**src/rtl/serial_subtractor_n_bit.sv**
```systemverilog
// serial_subtractor_n_bit: bit-serial a - b - bin, LSB first, start/done handshake.
// Define SERIAL_SUB_OVF_EN to add the registered signed-overflow output ovf.
module serial_subtractor_n_bit #(
    parameter int WIDTH = 4
) (
    input  logic             clk,
    input  logic             rst_n,
    input  logic             start,
    input  logic [WIDTH-1:0] a,
    input  logic [WIDTH-1:0] b,
    input  logic             bin,
    output logic             busy,
    output logic             done,
    output logic [WIDTH-1:0] diff,
    output logic             bout
`ifdef SERIAL_SUB_OVF_EN
    ,
    output logic             ovf
`endif
);

    localparam int CW = $clog2(WIDTH + 1);
    localparam logic [CW-1:0] LAST = CW'(WIDTH - 1);

    typedef enum logic [1:0] {
        IDLE,
        BUSY,
        DONE
    } state_t;

    state_t state;
    state_t state_next;

    logic [WIDTH-1:0] a_sr;
    logic [WIDTH-1:0] b_sr;
    logic [WIDTH-1:0] res_sr;
    logic [CW-1:0]    cnt;
    logic             br;
    logic             d;
    logic             br_next;
    logic             accept;
    logic             last_bit;

    // Single full-subtractor cell
    assign d       = a_sr[0] ^ b_sr[0] ^ br;
    assign br_next = (~a_sr[0] & b_sr[0]) | (~(a_sr[0] ^ b_sr[0]) & br);

    assign accept   = (state == IDLE) && start;
    assign last_bit = (state == BUSY) && (cnt == LAST);

    assign busy = (state != IDLE);
    assign done = (state == DONE);

    always_ff @(posedge clk or negedge rst_n) begin
        if (!rst_n) begin
            state <= IDLE;
        end else begin
            state <= state_next;
        end
    end

    always_comb begin
        state_next = state;
        unique case (state)
            IDLE:    if (start) state_next = BUSY;
            BUSY:    if (cnt == LAST) state_next = DONE;
            DONE:    state_next = IDLE;
            default: state_next = IDLE;
        endcase
    end

    always_ff @(posedge clk or negedge rst_n) begin
        if (!rst_n) begin
            a_sr   <= '0;
            b_sr   <= '0;
            res_sr <= '0;
            cnt    <= '0;
            br     <= 1'b0;
        end else if (accept) begin
            a_sr   <= a;
            b_sr   <= b;
            res_sr <= '0;
            cnt    <= '0;
            br     <= bin;
        end else if (state == BUSY) begin
            a_sr   <= a_sr >> 1;
            b_sr   <= b_sr >> 1;
            res_sr <= {d, res_sr[WIDTH-1:1]};
            cnt    <= cnt + CW'(1);
            br     <= br_next;
        end
    end

    // Outputs only change on the MSB cycle, so partial results stay hidden
    always_ff @(posedge clk or negedge rst_n) begin
        if (!rst_n) begin
            diff <= '0;
            bout <= 1'b0;
        end else if (last_bit) begin
            diff <= {d, res_sr[WIDTH-1:1]};
            bout <= br_next;
        end
    end

`ifdef SERIAL_SUB_OVF_EN
    always_ff @(posedge clk or negedge rst_n) begin
        if (!rst_n) begin
            ovf <= 1'b0;
        end else if (last_bit) begin
            ovf <= br ^ br_next;
        end
    end
`endif

endmodule

```
**config.mk**
```make
export PLATFORM = ihp-sg13g2
export DESIGN_NAME = serial_subtractor_n_bit
export DESIGN_NICKNAME = d
export VERILOG_FILES = /design/src/rtl/serial_subtractor_n_bit.sv
export SDC_FILE = /design/constraint.sdc
export NUM_CORES = 1
export LEC_CHECK = 0
export BUFFER_PORTS_ARGS = -buffer_cell sg13g2_buf_1
export CORE_MARGIN = 17
export CORE_UTILIZATION = 30
export DETAILED_ROUTE_END_ITERATION = 12
export PLACE_DENSITY = 0.47
export SLEW_MARGIN = 40
export SYNTH_ARGS = -nofsm -noshare
export SYNTH_HDL_FRONTEND = slang
export SYNTH_SLANG_ARGS = --single-unit
```
**constraint.sdc**
```tcl
create_clock -name clk -period 1.5 [get_ports clk]
set_clock_uncertainty 0.05 [all_clocks]
set_input_delay 0.075 -clock clk [delete_from_list [all_inputs] [get_ports clk]]
set_output_delay 0.075 -clock clk [all_outputs]
set_load 0.01 [all_outputs]
```
**ihp-sg13g2_excerpts/config.mk**
```make
# Some lines of ihp-sg13g2/config.mk
# The design's config.mk overrides what is set with ?=.
export DONT_USE_CELLS += \
sg13g2_lgcp_1 \
sg13g2_sighold \
sg13g2_slgcp_1 \
sg13g2_dfrbp_2
export MIN_ROUTING_LAYER    ?= Metal2
export MAX_ROUTING_LAYER    ?= Metal5
```
**ihp-sg13g2_excerpts/tech.lef**
```lef
# Some lines of ihp-sg13g2/lef/sg13g2_tech.lef
LAYER Metal1
  TYPE ROUTING ;
  DIRECTION HORIZONTAL ;
  PITCH 0.42 ;
  WIDTH 0.16 ;
END Metal1
LAYER Metal2
  TYPE ROUTING ;
  DIRECTION VERTICAL ;
  PITCH 0.48 ;
  WIDTH 0.20 ;
END Metal2
LAYER Metal3
  TYPE ROUTING ;
  DIRECTION HORIZONTAL ;
  PITCH 0.42 ;
  WIDTH 0.20 ;
END Metal3
LAYER Metal4
  TYPE ROUTING ;
  DIRECTION VERTICAL ;
  PITCH 0.48 ;
  WIDTH 0.20 ;
END Metal4
LAYER Metal5
  TYPE ROUTING ;
  DIRECTION HORIZONTAL ;
  PITCH 0.42 ;
  WIDTH 0.20 ;
END Metal5
# Some lines of ihp-sg13g2/lef/sg13g2_stdcell.lef
SITE CoreSite
  CLASS CORE ;
  SIZE 0.48 BY 3.78 ;
END CoreSite
```
**ihp-sg13g2_excerpts/setRC.tcl**
```tcl
# Some lines of ihp-sg13g2/setRC.tcl
# Resistance in kohm and capacitance in pF, per um of wire. Final timing uses extracted values instead.
set_layer_rc -layer Metal2 -resistance 2.53519E-03 -capacitance 1.69121E-04
set_layer_rc -layer Metal3 -resistance 1.54329E-03 -capacitance 1.82832E-04
set_layer_rc -layer Metal4 -resistance 6.31424E-04 -capacitance 1.66454E-04
set_layer_rc -layer Metal5 -resistance 6.84051E-04 -capacitance 8.57431E-05
set_wire_rc -signal -resistance 2.07259E-03 -capacitance 1.73072E-04
set_wire_rc -clock -resistance 2.48603E-03 -capacitance 1.44812E-04
```
**ihp-sg13g2_excerpts/cells.lib**
```liberty
/* Parts of the Liberty data used for synthesis and timing (excerpt, values as in the source).
   Cells: for some kinds of gate, the type with the most total area after synthesis of run 1. Some
   cells of the worst setup path after synthesis of run 1 are included. Delay tables are given for
   some arcs of that path, cut to the rows and columns near its slews and loads. Where several
   tables fit an arc's edges, the slowest sets its delay; tables that set no delay on this path are
   left out. Everything else is left out. */
/* ihp-sg13g2/lib/sg13g2_stdcell_typ_1p20V_25C.lib */
library (sg13g2_stdcell_typ_1p20V_25C) {
  delay_model : table_lookup;
  capacitive_load_unit (1,pf);
  leakage_power_unit : "1pW";
  time_unit : "1ns";
  voltage_unit : "1V";
  nom_temperature : 25;
  nom_voltage : 1.2;
  operating_conditions (sg13g2_stdcell_typ_1p20V_25C) {
    process : 1;
    temperature : 25;
    voltage : 1.2;
  }
  lu_table_template (TIMING_DELAY_7x7ds1) {
    variable_1 : input_net_transition;
    variable_2 : total_output_net_capacitance;
  }
  cell (sg13g2_buf_4) {
    area : 14.5152;
    pin (X) {
      direction : "output";
      function : "A";
      timing () {
        related_pin : "A";
        timing_sense : positive_unate;
        timing_type : combinational;
        cell_fall (TIMING_DELAY_7x7ds1) {
          index_1 ("0.0186, 0.0966");
          index_2 ("0.001, 0.0936, 0.156");
          values ( \
            "0.0624446, 0.126646, 0.162059", \
            "0.0998451, 0.165055, 0.200625" \
          );
        }
      }
    }
    pin (A) {
      direction : "input";
      capacitance : 0.00370215;
    }
  }
  cell (sg13g2_dfrbpq_1) {
    area : 48.9888;
    cell_leakage_power : 510.516;
    pin (Q) {
      direction : "output";
      function : "IQ";
      timing () {
        related_pin : "CLK";
        timing_sense : non_unate;
        timing_type : rising_edge;
        cell_rise (TIMING_DELAY_7x7ds1) {
          index_1 ("0.0186, 0.0966");
          index_2 ("0.001, 0.0234");
          values ( \
            "0.156312, 0.221556", \
            "0.193883, 0.259702" \
          );
        }
      }
    }
    pin (CLK) {
      direction : "input";
      capacitance : 0.00276968;
    }
    pin (D) {
      direction : "input";
      capacitance : 0.00141962;
    }
    pin (RESET_B) {
      direction : "input";
      capacitance : 0.00508666;
    }
    ff (IQ,IQN) {
      clear : "RESET_B'";
      clocked_on : "CLK";
      next_state : "D";
    }
  }
  cell (sg13g2_mux2_1) {
    area : 18.144;
    cell_leakage_power : 246.339;
    pin (X) {
      direction : "output";
      function : "(!S*A0)+(S*A1)";
      timing () {
        related_pin : "S";
        timing_sense : negative_unate;
        timing_type : combinational;
        when : "(A0 * !A1)";
        cell_fall (TIMING_DELAY_7x7ds1) {
          index_1 ("0.0186, 0.0966");
          index_2 ("0.001, 0.0234");
          values ( \
            "0.138607, 0.204684", \
            "0.171992, 0.237997" \
          );
        }
      }
    }
    pin (A0) {
      direction : "input";
      capacitance : 0.00278055;
    }
    pin (A1) {
      direction : "input";
      capacitance : 0.00288461;
    }
    pin (S) {
      direction : "input";
      capacitance : 0.00505031;
    }
  }
  cell (sg13g2_nand3b_1) {
    area : 12.7008;
    pin (Y) {
      direction : "output";
      function : "!(!A_N*B*C)";
      timing () {
        related_pin : "B";
        timing_sense : negative_unate;
        timing_type : combinational;
        cell_fall (TIMING_DELAY_7x7ds1) {
          index_1 ("0.0186, 0.0966");
          index_2 ("0.001, 0.0234, 0.039");
          values ( \
            "0.0562315, 0.19242, 0.285745", \
            "0.0810279, 0.225939, 0.319727" \
          );
        }
      }
    }
    pin (A_N) {
      direction : "input";
      capacitance : 0.00222256;
    }
    pin (B) {
      direction : "input";
      capacitance : 0.00297309;
    }
    pin (C) {
      direction : "input";
      capacitance : 0.00298984;
    }
  }
  cell (sg13g2_o21ai_1) {
    area : 9.072;
    cell_leakage_power : 126.64;
    pin (Y) {
      direction : "output";
      function : "!((A1+A2)*B1)";
    }
    pin (A1) {
      direction : "input";
      capacitance : 0.00337155;
    }
    pin (A2) {
      direction : "input";
      capacitance : 0.0033406;
    }
    pin (B1) {
      direction : "input";
      capacitance : 0.00320963;
    }
  }
  cell (sg13g2_or2_1) {
    area : 9.072;
    pin (X) {
      direction : "output";
      function : "(A+B)";
      timing () {
        related_pin : "B";
        timing_sense : positive_unate;
        timing_type : combinational;
        cell_fall (TIMING_DELAY_7x7ds1) {
          index_1 ("0.0186, 0.0966, 0.174");
          index_2 ("0.001, 0.0234");
          values ( \
            "0.0860163, 0.150795", \
            "0.117977, 0.183621", \
            "0.140645, 0.207804" \
          );
        }
      }
    }
    pin (A) {
      direction : "input";
      capacitance : 0.00246875;
    }
    pin (B) {
      direction : "input";
      capacitance : 0.00229712;
    }
  }
}
```
=== After elaboration in Yosys (flattened, before gate mapping) ===
Cells that the tools add are included.
W data, S select, Z words.

* Logic and storage cells: 40
* Input port bits: 12
* Flip-flop bits (word level): 23
* Output and inout port bits: 7

* Add/sub/neg operators: 1
* Multiplexer cells: 13
* Reduce and logical (&&, ||, !) cells: 6
* Equality and inequality tests: 5
* Bitwise gates (word level): 7

{| class="wikitable"
|+ Operators by type and width
! cell !! count
|-
| $mux W4 || 6
|-
| $mux W3 || 2
|-
| $mux W2 || 2
|-
| $pmux W2 S2 || 1
|-
| $reduce_bool A2 Y1 || 2
|-
| $add A3 B1 Y3 const B || 1
|-
| $eq A3 B2 Y1 const B || 1
|-
| $and A1 B1 Y1 || 2
|-
| $eq A2 B1 Y1 const B || 1
|-
| $eq A2 B2 Y1 const B || 1
|-
| $logic_and A1 B1 Y1 || 2
|-
| $logic_not A2 Y1 || 1
|-
| $mux W1 || 2
|-
| $ne A2 B1 Y1 const B || 1
|-
| $ne A2 B2 Y1 const B || 1
|-
| $not A1 Y1 || 2
|-
| $reduce_and A2 Y1 || 1
|-
| $xor A1 B1 Y1 || 2
|-
| $or A1 B1 Y1 || 1
|}

=== Logic depth before layout (Yosys ltp) ===
Gate-level depths: netlist of run 1.

* Depth after elaboration: 6
* Gate-level depth with buffers: 6
* Depth with buffers taken out: 4

=== Least setup slack after synthesis of run 1 ===
Ideal clock, no wire load.

* Path type: flip-flop to flip-flop
* Start point: register cnt[0]
* End point: register diff[0]
* Data arrival time: 0.721 ns
* Path buffers: 1
* Required time: 1.328 ns
* Clock period less this slack: 0.893 ns
* Cell stages (with the launch flop): 6
* Slack: 0.607 ns
* Cells stage by stage: dfrbpq_1 nand3b_1 or2_1 buf_4 inv_4 mux2_1

* Longest elaborated chain between the ends: 2

{| class="wikitable"
|+ Ends and longest elaborated chain
! item !! RTL line !! text
|-
| start, declared || 37 || <nowiki>logic [CW-1:0] cnt;</nowiki>
|-
| start signal, assigned || 89 || <nowiki>cnt <= cnt + CW'(1);</nowiki>
|-
| $eq A3 B2 Y1 || 49 || <nowiki>assign last_bit = (state == BUSY) && (cnt == LAST);</nowiki>
|-
| $logic_and A1 B1 Y1 || 49 ||
|-
| end signal, assigned || 100 || <nowiki>diff <= {d, res_sr[WIDTH-1:1]};</nowiki>
|-
| end, declared || 14 || <nowiki>output logic [WIDTH-1:0] diff,</nowiki>
|}

Every way passes these cells.
A chain may end at the register's enable or synchronous reset.

=== Worst setup path in the final report of run 1 ===
* Start point: register state[0]
* End point: register b_sr[1]

* Longest elaborated chain between the ends: 3

{| class="wikitable"
|+ Ends and longest elaborated chain
! item !! RTL line !! text
|-
| start, declared || 31 || <nowiki>state_t state;</nowiki>
|-
| start signal, assigned || 58 || <nowiki>state <= state_next;</nowiki>
|-
| $logic_not A2 Y1 || 48 || <nowiki>assign accept = (state == IDLE) && start;</nowiki>
|-
| $logic_and A1 B1 Y1 || 48 ||
|-
| $mux W4 / $reduce_bool A2 Y1 (equally long branches) || - ||
|-
| end signal, assigned || 87 || <nowiki>b_sr <= b_sr >> 1;</nowiki>
|-
| end, declared || 35 || <nowiki>logic [WIDTH-1:0] b_sr;</nowiki>
|}

Parallel ways exist; a longest one is shown, timed or not.

=== Cells and area after synthesis of run 1, for the excerpt's cell types ===
{| class="wikitable"
|+ Instances and area
! library cell !! count !! area (um^2)
|-
| dfrbpq_1 || 22 || 1077.8
|-
| o21ai_1 || 24 || 217.7
|-
| mux2_1 || 5 || 90.7
|-
| or2_1 || 5 || 45.4
|-
| buf_4 || 1 || 14.5
|-
| nand3b_1 || 1 || 12.7
|-
| types not in the excerpt (16) || 42 || 407.9
|-
| total || 100 || 1866.7
|}

=== Cell delays on the worst setup path before layout of run 1 ===
Ideal clock, no wire load.

* Path type: flip-flop to flip-flop
* Clock arrival at the launching flip-flop: 0.0000 ns

{| class="wikitable"
|+ Arc by arc
! library cell !! timing arc !! edges !! slew at the input (ns) !! output load (pF) !! arc delay (ns)
|-
| dfrbpq_1 || CLK to Q || rise to rise || 0.0000 || 0.0172 || 0.1946
|-
| nand3b_1 || B to Y || rise to fall || 0.0795 || 0.0114 || 0.1420
|-
| or2_1 || B to X || fall to fall || 0.1233 || 0.0036 || 0.1333
|-
| buf_4 || A to X || fall to fall || 0.0320 || 0.0273 || 0.0872
|-
| inv_4 || A to Y || fall to rise || 0.0359 || 0.0065 || 0.0243
|-
| mux2_1 || S to X || rise to fall || 0.0176 || 0.0014 || 0.1395
|}

* Data arrival time: 0.7208 ns
* Required time: 1.3282 ns
* Slack: 0.6074 ns

==> results.sh, run 1 <==
export IMPL_drv_slew=0
export IMPL_postCtsSetupBuffers=0
export IMPL_diodes=0
export IMPL_synth_area_leader_cell="dfrbpq_1"
export IMPL_cts_tree="done"
export IMPL_crit_path_end_kind="register"
export IMPL_hpwl_mm=2.47
export IMPL_fin_crit_ns=1.09
export IMPL_grt_usage=0.0392
export IMPL_wl_metal4_um=23
export IMPL_clock_root_buffer="buf_4"
export IMPL_fp_dieW_um=113
export IMPL_yosys_top_cells_count="24 x o21ai_1, 22 x dfrbpq_1, 8 x a22oi_1"
export IMPL_area_delta_synth_final_pct=11.5
export IMPL_ys_seq_area_frac=0.577
export IMPL_whs_endpoint="b_sr[2]"
export IMPL_path_delay_family="buffers and inverters"
export IMPL_dieArea_sq_um=12700
export IMPL_routed_wl_metal3_mm=1.45
export IMPL_max_slew_margin=0.902
export IMPL_crit_type="register to register"
export IMPL_dr_pass1_iters=4
export IMPL_io_pins=19
export IMPL_path_cells="buf_1 > nor2_2 > buf_1 > o21ai_1 > o21ai_1"
export IMPL_power_leakage_uw=0.247
export IMPL_cp_depth=5
export IMPL_syn_cell_area_sq_um=1870
export IMPL_synth_top_area_share=0.577
export IMPL_tap_cells=0
export IMPL_synth_xor_area_share=0.0156
export IMPL_ys_types=22
export IMPL_synth_comb_area_leader="compound AO/OA/AOI/OAI gates"
export IMPL_synth_compound_area_share=0.194
export IMPL_cts_sinks=22
export IMPL_grt_max_degree=9
export IMPL_hp_class="input pin to register"
export IMPL_numCtsBuffers=5
export IMPL_fp_row_count=20
export IMPL_port_buffers=18
export IMPL_critPathLaunch="state[0]"
export IMPL_grt_first_pass_wirelength_mm=5.33
export IMPL_crit_reg2reg_launch="state[0]"
export IMPL_synth_simple_area_share=0.112
export IMPL_p_total_uw=2020
export IMPL_syn_nets=112
export IMPL_floorplan_initialDensity=0.316
export IMPL_cts_hold_fix_buffers=0
export IMPL_num_nets_final=140
export IMPL_period_share=0.727
export IMPL_drt_iter0_markers=80
export IMPL_r2r_cells=5
export IMPL_dominantRegCellSynth="dfrbpq_1"
export IMPL_r2r_end="b_sr[1]"
export IMPL_layout_drive_gt1_share=0.0703
export IMPL_ys_ff_latch=22
export IMPL_tns_ns=0
export IMPL_drv_fanout=0
export IMPL_avgSynthCellArea_sq_um=18.7
export IMPL_wl_metal2_mm=1.72
export IMPL_viasPerCell=6.28
export IMPL_drtAntennaViolNets=0
export IMPL_worst_slew_pin_slew_ns=0.246
export IMPL_synthTopCellsByArea="dfrbpq_1 58%, o21ai_1 12%, mux2_1 4.9%, a22oi_1 4.6%, nor2b_1 2.4%"
export IMPL_slowest_delay_ns=0.27
export IMPL_muxShareOfSynthArea=0.0486
export IMPL_outcome="completed"
export IMPL_cp_max_fo=8
export IMPL_h_tree_depth=2
export IMPL_wl_per_cell_um=25.0
export IMPL_grt_pass1_vias=854
export IMPL_setup_viol=0
export IMPL_arrival_ns=1.12
export IMPL_yosysMostFrequentCell="o21ai_1"
export IMPL_hold_path_depth=3
export IMPL_rrSetupSlack_ns=0.41
export IMPL_die_h_um=113
export IMPL_grt_overflow=0
export IMPL_via_count=804
export IMPL_crit_path_start_kind="register"
export IMPL_antenna_found_initial=0
export IMPL_ir_worst_vdd_v=0.00603
export IMPL_fmax_ghz=0.917
export IMPL_ys_warnings_count=1
export IMPL_worstHoldStart="b[2]"
export IMPL_hold_viol_final=0
export IMPL_cts_buffer_depth=2
export IMPL_syn_inst=100
export IMPL_route_detailed_drc=0
export IMPL_cp_data_required_time_ns=1.53
export IMPL_gp_congestion=0.477
export IMPL_rsz0062_at_grt="no"
export IMPL_core_sq_um=5910
export IMPL_critPathSlowestCell="dfrbpq_1"
export IMPL_cts_clk_slew_worst_paths_ns=0.05
export IMPL_cts_resized=0
export IMPL_cap_viol_max_count=0
export IMPL_fill_cells=389
export IMPL_power_density_nw_per_um2=969
export IMPL_wirelength_mm=3.20
export IMPL_crit_buf_inv=2
export IMPL_clock_latency_ns=0.19
## how the worst max path moves through the flow
stage / to / slack [ns]
after CTS: br / 0.40
after detailed placement: a_sr[2] / 0.42
after global routing: res_sr[3] / 0.29
after floorplan: diff[0] / 0.61
final: b_sr[1] / 0.41
after global placement: a_sr[2] / 0.45
## layer usage
layer / vias up / part of all wire / track usage
Metal1: 429 / - / -
Metal2: 366 / 0.54 / 0.0993
Metal3: 9 / 0.45 / 0.0619
Metal4: 0 / 0.0072 / 0
Metal5: - / 0 / 0
## power breakdown
part           switching (uW)  internal [uW]
Sequential                121           1120
Combinational             261            250
Clock                     133            127
Total                     516           1500
## through the flow
stage | instance area, sq um | std cells | util | setup slack (ns) | hold WS [ns]
global route | 2080 | 128 | 0.352 | 0.295 | 0.0264
global placement | 2000 | 121 | 0.338 | 0.452 | 0.232
CTS | 2080 | 128 | 0.352 | 0.399 | 0.0368
detailed placement | 2000 | 121 | 0.338 | 0.416 | 0.238
finish | 2080 | 128 | 0.352 | 0.409 | 0.0408
floorplan | 1870 | 100 | - | 0.607 | 0.122
## worst min-delay path, cell delays in order
cell and delay, ns:
buf_1 0.05, a22oi_1 0.07, o21ai_1 0.06
## layout make-up
| type | instances | area (sq um) | area share |
|---|---|---|---|
| sequential | 22 | 1080 | 0.518 |
| clock buffer | 5 | 72.6 | 0.0349 |
| timing repair buffer | 26 | 191 | 0.0915 |
| multi-input combinational | 67 | 691 | 0.332 |
| inverter | 6 | 38.1 | 0.0183 |
| clock inverter | 2 | 10.9 | 0.00523 |
## cells by family (layout without fill, tap and decap cells)
logic type	after synthesis	count (layout)
AOI/OAI and AO/OA	37	37
and+or+nand+nor	23	23
muxes	5	5
DFF	22	22
xor gates and xnor gates	2	2
buffers and inverters	11	39
## flip-flops by register name, summed over array words and instances (netlist names)
signal and count:
res_sr 3, diff 4, br 1, b_sr 4, a_sr 4, bout 1, state 2, cnt 3
## cell usage in the layout, fill, tap and decap left out, types with 5 or more instances in the layout
cell type / netlist / layout
buf_1: 3 / 25
o21ai_1: 24 / 24
dfrbpq_1: 22 / 22
a22oi_1: 8 / 8
inv_1: 5 / 7
mux2_1: 5 / 5
or2_1: 5 / 5
nor2b_1: 5 / 5
buf_4: 1 / 5
Power figures use the tool's default switching activity.
==> inputs of run 2 (changes only) <==
PLACE_DENSITY = 0.49   (was 0.47)
clock period = 1 ns   (was 1.5 ns; I/O delays follow)
==> run 2 against run 1 <==
Critical path type is now register to primary output. Sequential share of layout area is 1.4 points lower. Largest cell class unchanged. Wire length grew 3.6%. Largest power group unchanged. Clock power increased by 47%. Total power up 53%. Critical endpoint is now done.
==> results.sh, run 2 (same netlist as run 1, synthesis figures left out) <==
export IMPL_post_route_util=0.362
export IMPL_ir_worst_vdd_v=0.00773
export IMPL_grt_first_pass_wirelength_mm=5.39
export IMPL_die_h_um=113
export IMPL_rrSetupSlack_ns=0.09
export IMPL_p_total_uw=3080
export IMPL_area_delta_synth_final_pct=14.7
export IMPL_drtAntennaViolNets=0
export IMPL_cts_sinks=22
export IMPL_clock_latency_ns=0.19
export IMPL_cap_viol_max_count=0
export IMPL_grt_overflow=0
export IMPL_power_leakage_uw=0.243
export IMPL_setup_viol=0
export IMPL_drt_iter0_markers=25
export IMPL_core_sq_um=5910
export IMPL_wirelength_mm=3.31
export IMPL_multi_input_area_sq_um=691
export IMPL_route_detailed_drc=0
export IMPL_grt_pass1_vias=887
export IMPL_viasPerCell=6.05
export IMPL_gp_congestion=0.487
export IMPL_fin_crit_ns=0.921
export IMPL_cts_tree="done"
export IMPL_numCtsBuffers=5
export IMPL_cp_endpoint="done"
export IMPL_rsz0062_at_grt="no"
export IMPL_outcome="completed"
export IMPL_floorplan_initialDensity=0.316
export IMPL_critPathLaunch="state[1]"
export IMPL_dieArea_sq_um=12700
export IMPL_wl_per_cell_um=24.9
export IMPL_power_density_nw_per_um2=1440
export IMPL_cts_hold_fix_buffers=0
export IMPL_hp_class="input pin to register"
export IMPL_final_cell_mix="28 x buf_1, 24 x o21ai_1, 22 x dfrbpq_1, 8 x a22oi_1, 7 x inv_1"
export IMPL_num_nets_final=145
export IMPL_grt_max_degree=9
export IMPL_grt_usage=0.0394
export IMPL_antenna_found_initial=0
export IMPL_fp_dieW_um=113
export IMPL_worst_slew_pin_slew_ns=0.238
export IMPL_crit_type="register to primary output"
export IMPL_r2r_cells=4
export IMPL_cp_data_required_time_ns=0.90
export IMPL_largestRegisters="a_sr x4, b_sr x4, diff x4"
export IMPL_finalNonFillerCells=133
export IMPL_cts_buffer_depth=2
export IMPL_hold_slack_ns=0.0177
export IMPL_max_slew_margin=0.905
export IMPL_crit_reg2reg_launch="cnt[0]"
export IMPL_cts_clk_slew_worst_paths_ns=0.04
export IMPL_r2r_end="diff[0]"
export IMPL_arrival_ns=0.82
export IMPL_cp_max_fo=8
export IMPL_port_buffers=18
export IMPL_fmax_ghz=1.09
export IMPL_regArea_sq_um=1080
export IMPL_postCtsSetupBuffers=0
export IMPL_hpwl_mm=2.60
export IMPL_dr_pass1_iters=3
export IMPL_layout_drive_gt1_share=0.0827
export IMPL_crit_path_start_kind="register"
export IMPL_drv_slew=0
export IMPL_fp_row_count=20
export IMPL_io_pins=19
export IMPL_place_inst=126
export IMPL_diodes=0
export IMPL_drv_fanout=0
export IMPL_tap_cells=0
export IMPL_hold_viol_final=0
export IMPL_fill_cells=390
export IMPL_via_count=805
export IMPL_period_share=0.921
export IMPL_h_tree_depth=2
export IMPL_final_common_cell="buf_1"
export IMPL_crit_path_end_kind="primary output"
export IMPL_cts_resized=0
export IMPL_tns_ns=0
export IMPL_clock_root_buffer="buf_4"
[run 2: cell count changes in the layout (fill, tap and decap cells not counted)]
cell	change
buf_1	+3
buf_4	+1
buf_8	+1
[run 2: worst min-delay path by stage]
stage,startpoint,to,slack [ns],depth (start not counted)
6_report,bin,br,0.02,3
5_1_grt,bin,br,0.01,3
4_1_cts,a[1],a_sr[1],0.01,3
3_5_place_dp,bin,br,0.22,3
3_3_place_gp,b[2],b_sr[2],0.22,3
2_1_floorplan,rst_n,a_sr[0],0.1,0
[run 2: metrics by stage]
step,setup WS (ns),cell area [sq um]
3_5_place_dp,0.0859,2040
5_1_grt,0.00518,2140
3_3_place_gp,0.125,2040
2_1_floorplan,0.107,1870
4_1_cts,0.00225,2120
6_report,0.0785,2140
[run 2: metal layers]
metal	up-vias	share of wire	wire [um]	track usage
Metal4	0	0.0039	13	0
Metal3	2	0.44	1470	0.0633
Metal5	-	0	0	0
Metal1	431	-	-	-
Metal2	372	0.55	1830	0.0986
[run 2: area by class of cell]
type                            instances  share of cell area
Clock buffer                            5              0.0339
Clock inverter                          2             0.00508
Inverter                                6              0.0178
Multi-Input combinational cell         67               0.323
Sequential cell                        22               0.503
Timing Repair Buffer                   31               0.117
[run 2: worst max-delay path, stage by stage, from the launching register on]
cell and delay (ns):
dfrbpq_1 0.22, buf_8 0.11, buf_4 0.11, nor2b_1 0.10
buf_2 0.09
[run 2: power by group]
group / switching, uW / internal, uW / total [uW]
registers: 168 / 1690 / 1850
logic: 421 / 422 / 842
clock network: 193 / 190 / 383
==> inputs of run 3 (changes only) <==
HOLD_SLACK_MARGIN = 0.02   (was unset)
==> run 3 against run 2 <==
Core utilization rose by 0.83 points. First-iteration DRC count grew 12%. Total power up 0.24%. Hold slack improved by 0.0098 ns. Non-clock buffer count increased by 3. Sequential power about the same. Critical path depth unchanged. Count of clock-buffer cells in the layout unchanged. Largest cell class unchanged. Highest routed layer unchanged.
==> results.sh, run 3 (same netlist as run 1, synthesis figures left out) <==
export IMPL_highest_layer="Metal4"
export IMPL_largestRegisters="a_sr x4, b_sr x4, diff x4"
export IMPL_grt_first_pass_wirelength_mm=5.47
export IMPL_numCtsBuffers=5
export IMPL_grt_overflow=0
export IMPL_tns_ns=0
export IMPL_diodes=0
export IMPL_hold_slack_ns=0.0275
export IMPL_final_common_cell="buf_1"
export IMPL_postCtsSetupBuffers=0
export IMPL_cts_tree="done"
export IMPL_drv_slew=0
export IMPL_grt_max_degree=9
export IMPL_layout_drive_gt1_share=0.0809
export IMPL_final_cell_mix="28 x buf_1, 24 x o21ai_1, 22 x dfrbpq_1, 8 x a22oi_1, 7 x inv_1"
export IMPL_drtAntennaViolNets=0
export IMPL_tap_cells=0
export IMPL_ir_worst_vdd_v=0.00773
export IMPL_worst_slew_pin_slew_ns=0.238
export IMPL_place_inst=126
export IMPL_cts_clk_slew_worst_paths_ns=0.04
export IMPL_crit_type="register to primary output"
export IMPL_finalNonFillerCells=136
export IMPL_crit_path_start_kind="register"
export IMPL_period_share=0.921
export IMPL_grt_pass1_vias=901
export IMPL_power_leakage_uw=0.242
export IMPL_drt_iter0_markers=28
export IMPL_clock_root_buffer="buf_4"
export IMPL_r2r_cells=4
export IMPL_hold_path_depth=3
export IMPL_rsz0062_at_grt="no"
export IMPL_via_count=821
export IMPL_cp_max_fo=8
export IMPL_hpwl_mm=2.60
export IMPL_wl_metal2_mm=1.85
export IMPL_io_pins=19
export IMPL_die_h_um=113
export IMPL_wl_per_cell_um=24.6
export IMPL_clock_latency_ns=0.19
export IMPL_fill_cells=384
export IMPL_floorplan_initialDensity=0.316
export IMPL_arrival_ns=0.82
export IMPL_power_density_nw_per_um2=1410
export IMPL_cts_buffer_depth=2
export IMPL_cp_data_required_time_ns=0.90
export IMPL_grt_usage=0.0400
export IMPL_cts_sinks=22
export IMPL_antenna_found_initial=0
export IMPL_gp_congestion=0.487
export IMPL_drv_fanout=0
export IMPL_num_nets_final=148
export IMPL_fp_dieW_um=113
export IMPL_wirelength_mm=3.35
export IMPL_hp_class="input pin to register"
export IMPL_setup_viol=0
export IMPL_fin_crit_ns=0.921
export IMPL_dr_pass1_iters=4
export IMPL_area_delta_synth_final_pct=17.3
export IMPL_core_sq_um=5910
export IMPL_routed_wl_metal3_mm=1.48
export IMPL_crit_path_end_kind="primary output"
export IMPL_max_slew_margin=0.905
export IMPL_cap_viol_max_count=0
export IMPL_fmax_ghz=1.09
export IMPL_dieArea_sq_um=12700
export IMPL_h_tree_depth=2
export IMPL_hold_viol_final=0
export IMPL_route_detailed_drc=0
export IMPL_outcome="completed"
export IMPL_wl_metal4_um=12
export IMPL_viasPerCell=6.04
export IMPL_port_buffers=18
export IMPL_fp_row_count=20
==> run 3: changes by cell type in the layout (fill, tap and decap cells not counted) <==
cell           previous run  this run
dlygate4sd3_1             0         3
==> run 3: through the flow <==
stage	total power [uW]	area, sq um	setup slack [ns]	util
6_report	3090	2190	0.0786	0.370
5_1_grt	3280	2190	0.00518	0.370
4_1_cts	3090	2170	0.00225	0.367
3_5_place_dp	2690	2040	0.0859	0.344
3_3_place_gp	2680	2040	0.125	0.344
2_1_floorplan	2440	1870	0.107	-
==> run 3: worst paths after layout <==
path | from | end | slack (ns)
max | state[1] | done | 0.08
min | b[1] | b_sr[1] | 0.03
max reg2reg | cnt[0] | diff[0] | 0.09
min reg2reg | diff[3] | diff[3] | 0.24
max in group asynchronous | rst_n | diff[3] | 0.63
min in group asynchronous | rst_n | cnt[2] | 0.24
==> run 3: repair_timing <==
action	in CTS	in global routing
hold buffers	3	0
endpoints found under the hold margin	3	0
resized for setup	0	4
setup endpoints to repair	0	1
==> run 3: area by class of cell <==
| cell class | instances | area [sq um] | area share |
|---|---|---|---|
| sequential | 22 | 1080 | 0.492 |
| clock buffer | 5 | 72.6 | 0.0331 |
| inverter | 6 | 38.1 | 0.0174 |
| timing repair buffer | 34 | 299 | 0.137 |
| clock inverter | 2 | 10.9 | 0.00497 |
| multi-input combinational | 67 | 691 | 0.316 |
==> run 3: layer usage <==
layer / global-route usage / vias to the layer above
Metal1: - / 437
Metal5: 0 / -
Metal2: 0.101 / 382
Metal3: 0.0636 / 2
Metal4: 0 / 0
==> run 3: critical path, cell delays in order, from the launching register on <==
cell and delay (ns):
dfrbpq_1 0.22, buf_8 0.11, buf_4 0.11, nor2b_1 0.10, buf_2 0.09
==> run 3: power by group <==
group | switching [uW] | internal [uW]
Sequential | 168 | 1690
Clock | 193 | 190
Combinational | 422 | 428
